## src/rtl/mod_arith_pkg.sv

```systemverilog
// Shared definitions for the modular-arithmetic core: default widths and FSM encodings.
// K must be identical on mod_exp_ctrl and the mod_mul it drives.
package mod_arith_pkg;

  localparam int unsigned KDefault    = 12;
  localparam int unsigned LogKDefault = 4;

  typedef enum logic [2:0] {
    StIdle,
    StScan,
    StSq,
    StMul,
    StFin
  } exp_state_e;

  typedef enum logic [1:0] {
    MmIdle,
    MmRun,
    MmDone
  } mm_state_e;

endpackage

```

## src/rtl/mod_exp_ctrl.sv

```systemverilog
// Left-to-right square-and-multiply sequencer for z = base^exp mod m.
// Initiator of the mod_mul start/done handshake; all outputs are registered.
module mod_exp_ctrl
  import mod_arith_pkg::*;
#(
  parameter int unsigned K    = KDefault,
  parameter int unsigned LOGK = LogKDefault
) (
  input  logic         clk,
  input  logic         rst,
  input  logic         start,
  input  logic [K-1:0] base,
  input  logic [K-1:0] exp,
  output logic         busy,
  output logic         done,
  output logic [K-1:0] result,
  output logic         mm_start,
  output logic [K-1:0] mm_x,
  output logic [K-1:0] mm_y,
  input  logic [K-1:0] mm_z,
  input  logic         mm_done
);

  exp_state_e      state_q, state_d;
  logic [K-1:0]    base_q, base_d;
  logic [K-1:0]    exp_q, exp_d;
  logic [K-1:0]    acc_q, acc_d;
  logic [LOGK-1:0] idx_q, idx_d;
  logic            seen_q, seen_d;
  logic            busy_q, busy_d;
  logic            done_q, done_d;
  logic [K-1:0]    result_q, result_d;
  logic            mm_start_q, mm_start_d;
  logic [K-1:0]    mm_x_q, mm_x_d;
  logic [K-1:0]    mm_y_q, mm_y_d;
  logic            cur_bit;
  logic            last_bit;
  logic            mm_ack;

  assign cur_bit  = exp_q[idx_q];
  assign last_bit = (idx_q == '0);
  assign mm_ack   = mm_start_q & mm_done;

  always_comb begin
    state_d    = state_q;
    base_d     = base_q;
    exp_d      = exp_q;
    acc_d      = acc_q;
    idx_d      = idx_q;
    seen_d     = seen_q;
    busy_d     = busy_q;
    done_d     = 1'b0;
    result_d   = result_q;
    mm_start_d = mm_start_q;
    mm_x_d     = mm_x_q;
    mm_y_d     = mm_y_q;
    unique case (state_q)
      StIdle: begin
        if (start) begin
          base_d  = base;
          exp_d   = exp;
          idx_d   = LOGK'(K - 1);
          acc_d   = K'(1);
          seen_d  = 1'b0;
          busy_d  = 1'b1;
          state_d = StScan;
        end
      end
      StScan: begin
        if (seen_q) begin
          mm_x_d     = acc_q;
          mm_y_d     = acc_q;
          mm_start_d = 1'b1;
          state_d    = StSq;
        end else begin
          // Leading ones need no multiply: acc is still 1, so it simply becomes base.
          if (cur_bit) begin
            acc_d  = base_q;
            seen_d = 1'b1;
          end
          if (last_bit) begin
            state_d = StFin;
          end else begin
            idx_d = idx_q - 1'b1;
          end
        end
      end
      StSq: begin
        if (mm_ack) begin
          acc_d      = mm_z;
          mm_start_d = 1'b0;
          if (cur_bit) begin
            state_d = StMul;
          end else if (last_bit) begin
            state_d = StFin;
          end else begin
            idx_d   = idx_q - 1'b1;
            state_d = StScan;
          end
        end
      end
      StMul: begin
        // First MUL cycle is the mandatory low gap after the square request.
        if (!mm_start_q) begin
          mm_x_d     = acc_q;
          mm_y_d     = base_q;
          mm_start_d = 1'b1;
        end else if (mm_done) begin
          acc_d      = mm_z;
          mm_start_d = 1'b0;
          if (last_bit) begin
            state_d = StFin;
          end else begin
            idx_d   = idx_q - 1'b1;
            state_d = StScan;
          end
        end
      end
      StFin: begin
        result_d = acc_q;
        done_d   = 1'b1;
        busy_d   = 1'b0;
        state_d  = StIdle;
      end
      default: state_d = StIdle;
    endcase
  end

  always_ff @(posedge clk) begin
    if (rst) begin
      state_q    <= StIdle;
      base_q     <= '0;
      exp_q      <= '0;
      acc_q      <= '0;
      idx_q      <= '0;
      seen_q     <= 1'b0;
      busy_q     <= 1'b0;
      done_q     <= 1'b0;
      result_q   <= '0;
      mm_start_q <= 1'b0;
      mm_x_q     <= '0;
      mm_y_q     <= '0;
    end else begin
      state_q    <= state_d;
      base_q     <= base_d;
      exp_q      <= exp_d;
      acc_q      <= acc_d;
      idx_q      <= idx_d;
      seen_q     <= seen_d;
      busy_q     <= busy_d;
      done_q     <= done_d;
      result_q   <= result_d;
      mm_start_q <= mm_start_d;
      mm_x_q     <= mm_x_d;
      mm_y_q     <= mm_y_d;
    end
  end

  assign busy     = busy_q;
  assign done     = done_q;
  assign result   = result_q;
  assign mm_start = mm_start_q;
  assign mm_x     = mm_x_q;
  assign mm_y     = mm_y_q;

endmodule

```

## config.mk

```make
export PLATFORM = ihp-sg13g2
export DESIGN_NAME = mod_exp_ctrl
export DESIGN_NICKNAME = d
export VERILOG_FILES = /design/src/rtl/mod_arith_pkg.sv /design/src/rtl/mod_exp_ctrl.sv
export SDC_FILE = /design/constraint.sdc
export NUM_CORES = 1
export LEC_CHECK = 0
export BUFFER_PORTS_ARGS = -buffer_cell sg13g2_buf_2
export CORE_MARGIN = 25
export CORE_UTILIZATION = 25
export CTS_CLUSTER_SIZE = 4
export DETAILED_ROUTE_END_ITERATION = 10
export PLACE_DENSITY_LB_ADDON = 0.1
export SLEW_MARGIN = 25
export SYNTH_ARGS = -nofsm -noshare
export SYNTH_HDL_FRONTEND = slang
export SYNTH_SLANG_ARGS = --single-unit
export TNS_END_PERCENT = 5
```

## constraint.sdc

```tcl
create_clock -name clk -period 4 [get_ports clk]
set_clock_uncertainty 0.05 [all_clocks]
set_input_delay 0 -clock clk [delete_from_list [all_inputs] [get_ports clk]]
set_output_delay 0 -clock clk [all_outputs]
set_load 0.01 [all_outputs]
```

# Word-level counts from Yosys, hierarchy flattened
# Index checks and enable logic that the tools add are counted.
[op_classes] add_sub_neg=1 n_lt_le_gt_ge=1 n_eq_ne=14 mux=43 bitwise_logic=1 reduce_logical=15
[ops] op="$mux W12" n=9
[ops] op="$pmux W12 S2" n=2
[ops] op="$pmux W12 S4" n=1
[ops] op="$mux W4" n=7
[ops] op="$mux W3" n=8
[ops] op="$ne A2 B2 Y1 const B" n=9
[ops] op="$pmux W4 S4" n=1
[ops] op="$reduce_and A7 Y1" n=2
[ops] op="$pmux W3 S4" n=1
[ops] op="$mux W1" n=10
[ops] op="$eq A3 B2 Y1 const B" n=2
[ops] op="$reduce_and A2 Y1" n=3
[ops] op="$reduce_and A3 Y1" n=2
[ops] op="$reduce_bool A2 Y1" n=3
[ops] op="$lt A4 B5 Y1 const B" n=1
[ops] op="$reduce_and A5 Y1" n=1
[ops] op="$bmux W1 S4" n=1
[ops] op="$logic_not A4 Y1" n=1
[ops] op="$pmux W1 S2" n=2
[ops] op="$reduce_bool A4 Y1" n=1
[ops] op="$sub A4 B1 Y4 const B" n=1
[ops] op="$eq A3 B1 Y1 const B" n=1
[ops] op="$eq A3 B3 Y1 const B" n=1
[ops] op="$logic_not A3 Y1" n=1
[ops] op="other kinds (4)" n=4
[totals] reg_bits=83 input_bits=40 out_inout_bits=39 wordCells=87

# Logic depth before layout (Yosys ltp)
# Gate-level depths: netlist (run 1).
[logic_depth] word_depth=5 ltp_mapped=9 depth_no_buf=6

# Worst setup path before layout (run 1)
# No wires, ideal clock.
[synth_timing] path_type="reg2reg" start="register idx_q[1]" end="register acc_q[0]" arrival_ns=1.327 slack_ns=2.501 path_stages_with_launch=9 period_less_slack_ns=1.499 cell_sequence="dfrbpq_1 > buf_16 > mux2_1 > o21ai_1 > nor2_1 > a21o_1 > a221oi_1 > buf_8 > mux2_1"
[synth_via] elab_chain_cells=4
[synth_lines] element="start: declaration" line_no="mod_exp_ctrl.sv:28" source="logic [LOGK-1:0] idx_q, idx_d;"
[synth_lines] element="start signal: assignment" line_no="mod_exp_ctrl.sv:148" source="idx_q <= idx_d;"
[synth_lines] element="$bmux W1 S4" line_no="mod_exp_ctrl.sv:40" source="assign cur_bit = exp_q[idx_q];"
[synth_lines] element="$mux W1 (not written as such)" line_no="mod_exp_ctrl.sv:40"
[synth_lines] element="$ne A2 B2 Y1 (no line)"
[synth_lines] element="$reduce_and A7 Y1 (no line)"
[synth_lines] element="end signal: assignment" line_no="mod_exp_ctrl.sv:134" source="acc_q <= '0;"
[synth_lines] element="end signal: assignment" line_no="mod_exp_ctrl.sv:147" source="acc_q <= acc_d;"
[synth_lines] element="end: declaration" line_no="mod_exp_ctrl.sv:27" source="logic [K-1:0] acc_q, acc_d;"
# Every way passes these cells. The select of a mux whose other input is x is not followed.
# A chain may end at the register's enable or synchronous reset.

# Worst setup path in the final report (run 1)
[layout_timing] start="register idx_q[1]" end="register acc_q[7]"
# Same word-level chain as after synthesis.

==> results of run 1 <==
final cells by class:
| type | instances | area (µm²) |
|---|---|---|
| Fill cell | 1943 | 19100 |
| Multi-Input combinational cell | 307 | 2990 |
| Clock inverter | 13 | 70.8 |
| Timing Repair Buffer | 154 | 1590 |
| Clock buffer | 17 | 749 |
| Sequential cell | 83 | 4070 |
| Tie cell | 83 | 602 |
| Inverter | 20 | 109 |
flip-flops by register name (all words and copies together), names as in the netlist:
name,cells
exp_q,12
acc_q,12
idx_q,4
mm_start,1
done,1
seen_q,1
state_q,3
mm_x,12
result,12
busy,1
mm_y,12
base_q,12
how the worst max path moves through the flow:
stage	start	endpoint	slack (ps)	cells past startpoint
5_1_grt	idx_q[1]	acc_q[7]	1760	8
3_5_place_dp	idx_q[1]	acc_q[7]	1940	8
4_1_cts	idx_q[1]	acc_q[7]	1940	8
3_3_place_gp	idx_q[1]	acc_q[7]	2000	8
6_report	idx_q[1]	acc_q[7]	1970	8
2_1_floorplan	idx_q[1]	acc_q[0]	2500	8
power by group:
| group | switching [mW] | total, mW | internal, mW |
|---|---|---|---|
| Sequential | 0.0511 | 1.30 | 1.25 |
| Clock | 0.290 | 0.899 | 0.608 |
| Combinational | 0.275 | 0.504 | 0.229 |
| Total | 0.616 | 2.70 | 2.08 |
stage by stage:
stage          instance area [µm²]  worst slack [ps]
6_report                     10200              1970
4_1_cts                      10200              1940
2_1_floorplan                 8080              2500
3_3_place_gp                  8760              2000
3_5_place_dp                  8760              1940
5_1_grt                      10200              1760
synth_stat cells (3+ instances only):
| cell | n |
|---|---|
| a21o_1 | 6 |
| a21oi_1 | 47 |
| a221oi_1 | 9 |
| a22oi_1 | 25 |
| and2_1 | 3 |
| buf_1 | 22 |
| buf_2 | 4 |
| buf_4 | 3 |
| dfrbpq_1 | 83 |
| inv_1 | 20 |
| mux2_1 | 25 |
| nand2_1 | 77 |
| nand2b_1 | 6 |
| nor2_1 | 45 |
| nor2b_1 | 19 |
| nor3_1 | 17 |
| nor4_1 | 4 |
| o21ai_1 | 10 |
| or2_1 | 4 |
kinds of logic after synthesis:
kind of cell           count (synthesis)
muxes                                 28
buffers and inverters                 51
and+or+nand+nor                      182
DFF                                   83
other                                  1
AOI/OAI and AO/OA                     97
tightest hold or removal path, delay by kind of cell:
family | cells | cell delay [ps]
compound gates | 1 | 140
buf+inv | 1 | 80
simple gates | 1 | 110
metal layers:
layer | track usage, % | vias up | routed length (µm)
Metal1 | - | 1956 | -
Metal5 | 0 | - | 0
Metal2 | 11.4 | 1646 | 9280
Metal4 | 0 | 0 | 124
Metal3 | 9.00 | 24 | 8740
==> impl_metrics.yaml, run 1 <==
sta:
  hold_viol: 0
  relSlewSlack_pct: 70.8
  fin_hold_ws_ps: 3.72
  fin_tns_setup_ps: 0
  period_needed_ps: 2030
  finalMaxSlewViolations: 0
  max_freq_mhz: 492
  post-route-period-util_pct: 50.8
  setup_viol: 0
  grt_setup_unrepaired: "no"
  worstMarginPinSlew_ps: 732
  drv_fanout: 1
min_path:
  hp-class: "in -> reg"
  min_delay_worst_endpoint: "busy"
  holdCritStartpoint: "rst"
  hold_depth: 3
critical_path:
  slowest_stage: "a221oi_1"
  worstPathArrival_ps: 2160
  crit_top_cell: "buf_1"
  reg2regPathDepth: 8
  path_class: "reg -> reg"
  reg2reg_to: "acc_q[7]"
  start_kind: "flop"
  crit_path_max_fanout: 8
  cp_top_family: "compound AO/OA/AOI/OAI gates"
  worstPathRequired_ps: 4130
  r2r-start: "idx_q[1]"
  cp_num_buf_inv: 2
  reg2reg_slack_ps: 1970
  crit_chain: "buf_1, nand2b_1, o21ai_1, nor2_1, a21o_1, a221oi_1, buf_1, mux2_2"
  worstSetupEndpointType: "flop"
  max_stage_delay_ps: 450
logic_synthesis:
  synth_top_cell_area_share_pct: 54.3
  avgSynthCellArea_um2: 16.9
  synth_ff_type: "dfrbpq_1"
  ys_warn_count: 1
  netlist.top_cell.by_area: "dfrbpq_1"
  synth-seq-cells: 83
  synthSimpleGateAreaFrac_pct: 19.6
  synth_compound_area_share_pct: 13.3
  muxShareOfSynthArea_pct: 7.11
  syn_inst: 442
  syn_area_mm2: 0.00748
  ys_types: 31
  yosysSeqAreaShare_pct: 54.3
  synth_comb_area_leader: "simple AND/OR/NAND/NOR gates"
  synth_xor_area_share_pct: 0
  synthTopCellsByArea: "dfrbpq_1 (54%), nand2_1 (7.5%), mux2_1 (6.1%), a21oi_1 (5.7%), nor2_1 (4.4%)"
run:
  maxCapViolations: 0
floorplanning:
  io-pin-count: 79
  core_area_mm2: 0.0293
  rows: 45
  start_util_pct: 25.5
  die_y_um: 223
  die_w_um: 223
  tap_cells: 0
  die_area_mm2: 0.0497
cts:
  clockBufferDepth: 2
  path_clk_slew_ps: 30
  cts_tree: "done"
  clock-sinks: 83
  post-cts-setup-buffers: 0
  cts_buffers: 17
  ctsResizeCount: 0
  clk_latency_ps: 300
  cts_hold_repair.buffers: 37
  htreeDepth: 4
  clockRootBuffer: "buf_8"
finish:
  diodes: 0
  nets: 706
  area_growth_pct: 36.1
  layout-drive-gt1-share_pct: 14.8
  final_cell_count_no_fill: 677
  post-route-util_pct: 34.7
  most-common-layout-cells: "dfrbpq_1 (83), tiehi (83), buf_2 (78)"
run_status:
  violations: "max-fanout violations"
  status: "finished with violations"
detailed_routing:
  drtPass1Iterations: 4
  post_drt_wl_per_cell_um: 26.8
  antenna_left: 0
  viasPerCell: 5.36
  route.vias.total: 3626
  wl_um: 18100
  drtIter0Drc: 110
  drc_errors: 0
global_route:
  grt_max_degree: 17
  grt.total_usage_pct: 5.05
  grt_pass1_vias: 4028
  grt_pass1_wl_um: 27600
  gr-total-overflow: 0
  antenna_found_initial: 0
power:
  p_leak_nw: 1250
  ir_drop_uv: 4030
  power_density_mw_per_mm2: 265
  p_total_mw: 2.70
place:
  dpl.cell_count: 610
  gp_congestion: 0.478
  io_buffers: 78
  hpwl_um: 14300
(Power assumes the default switching activity.)
==> run 2: changes to the inputs <==
- clock period: 4 -> 1.9 ns (I/O delays scaled with it)
==> run 2 against run 1 <==
Non-clock buffer count up 13; total power up 110%; setup slack worse by 1800 ps; sequential power up 110%; cell area up 1.4%; the run still ends with max-fanout violations unresolved; sequential cell count unchanged; die area unchanged; maximum frequency up 20%; clock power up 110%.
==> impl_metrics.yaml, run 2 (synthesis gave the netlist of run 1 again) <==
sta:
  fin_tns_setup_ps: 0
  setup_viol: 0
  drv_fanout: 1
  hold_viol: 0
  max_freq_mhz: 592
  finalMaxSlewViolations: 0
  period_needed_ps: 1690
  post-route-period-util_pct: 88.9
  worstMarginPinSlew_ps: 380
  relSlewSlack_pct: 84.8
  fin_hold_ws_ps: 198
  grt_setup_unrepaired: "no"
  worst_slack_ps: 210
place:
  hpwl_um: 14200
  dpl.cell_count: 619
  gp_congestion: 0.482
  io_buffers: 78
  place_ws_ps: 194
  place_area_mm2: 0.00883
power:
  p_leak_nw: 1240
  clock_power_share_pct: 32.7
  power_density_mw_per_mm2: 552
  power_frac_comb_pct: 19.4
  seqPwrFrac_pct: 47.9
  p_total_mw: 5.70
  p_sw_share_pct: 22.3
  power.internal_mw: 4.43
  power_switching_mw: 1.27
  ir_drop_uv: 4530
finish:
  finalInstanceArea_mm2: 0.0103
  nets: 719
  final_cell_count_no_fill: 690
  area_growth_pct: 38.0
  diodes: 0
  post-route-util_pct: 35.2
  layout-drive-gt1-share_pct: 15.1
  most-common-layout-cells: "dfrbpq_1 (83), tiehi (83), buf_2 (81)"
floorplanning:
  die_area_mm2: 0.0497
  core_area_mm2: 0.0293
  io-pin-count: 79
  die_y_um: 223
  die_w_um: 223
  rows: 45
  tap_cells: 0
  start_util_pct: 25.5
cts:
  clockRootBuffer: "buf_8"
  ctsResizeCount: 0
  path_clk_slew_ps: 30
  cts_tree: "done"
  cts_buffers: 17
  clock-sinks: 83
  htreeDepth: 4
  clk_latency_ps: 300
  clockBufferDepth: 2
critical_path:
  path_class: "reg -> reg"
  reg2reg_to: "exp_q[7]"
  slowest_stage: "dlygate4sd3_1"
  max_stage_delay_ps: 380
  reg2regPathDepth: 7
  crit_start: "state_q[1]"
  cp-endpoint: "exp_q[7]"
  r2r-start: "state_q[1]"
  worstSetupEndpointType: "flop"
  cp_num_buf_inv: 3
  reg2reg_slack_ps: 210
  worstPathRequired_ps: 2030
  cp_top_family: "buffers and inverters"
  critical_path_cell_count: 7
  crit_path_max_fanout: 8
  crit_chain: "nor2_2, nand3_1, buf_2, buf_1, nand2_1, a21oi_1, dlygate4sd3_1"
  start_kind: "flop"
  worstPathArrival_ps: 1820
run_status:
  status: "finished with violations"
  violations: "max-fanout violations"
detailed_routing:
  drtPass1Iterations: 4
  viasPerCell: 5.25
  drtIter0Drc: 162
  route.vias.total: 3624
  drc_errors: 0
  antenna_left: 0
  post_drt_wl_per_cell_um: 26.1
  wl_um: 18000
global_route:
  grt_pass1_wl_um: 27100
  antenna_found_initial: 0
  grt_max_degree: 17
  grt_pass1_vias: 3949
  grt.total_usage_pct: 4.99
  gr-total-overflow: 0
run:
  maxCapViolations: 0
min_path:
  hp-class: "in -> reg"
  holdCritStartpoint: "exp[9]"
[run 2: cell types whose count changed in the layout (fill, tap and decap cells not counted), sizes merged]
| cell | before | now |
|---|---|---|
| buf | 134 | 144 |
| dlygate4sd3 | 37 | 40 |
[run 2: power groups by stage]
stage | combinational [mW] | clock, mW | sequential (mW)
after floorplan | 0.831 | 0 | 2.71
after global placement | 1.05 | 0 | 2.76
after detailed placement | 1.05 | 0 | 2.76
after CTS | 1.11 | 1.91 | 2.74
after global routing | 1.24 | 1.97 | 2.76
final | 1.10 | 1.87 | 2.74
[run 2: layout make-up]
type / instances / area (µm²)
tie cells: 83 / 602
fillers: 1927 / 19000
flip-flops and latches: 83 / 4070
clock buffers: 17 / 749
repair buffers: 167 / 1740
clock inverters: 13 / 70.8
multi-input cells: 307 / 2990
inverters: 20 / 109
[run 2: tightest hold or removal path, delay by kind of cell]
family	cells	cell delay (ps)
AO/OA/AOI/OAI	1	50
AND/OR/NAND/NOR	1	30
buffers and inverters	2	430
[run 2: what timing repair did]
item                                   in CTS  in global routing
setup endpoints to repair                   0                  1
hold buffers                               40                  0
endpoints found under the hold margin      38                  0
setup buffers                               0                  1
[run 2: worst min path at each step]
stage | end | cells past startpoint
after floorplan | base_q[0] | 2
after global placement | exp_q[11] | 3
after detailed placement | exp_q[9] | 3
after CTS | exp_q[9] | 4
after global routing | exp_q[0] | 4
final | exp_q[9] | 4
[run 2: routing by layer]
| metal | vias to the layer above | GRT usage, % | wire length [µm] |
|---|---|---|---|
| Metal1 | 1979 | - | - |
| Metal2 | 1609 | 11.7 | 9040 |
| Metal3 | 36 | 8.60 | 8740 |
| Metal4 | 0 | 0 | 237 |
| Metal5 | - | 0 | 0 |
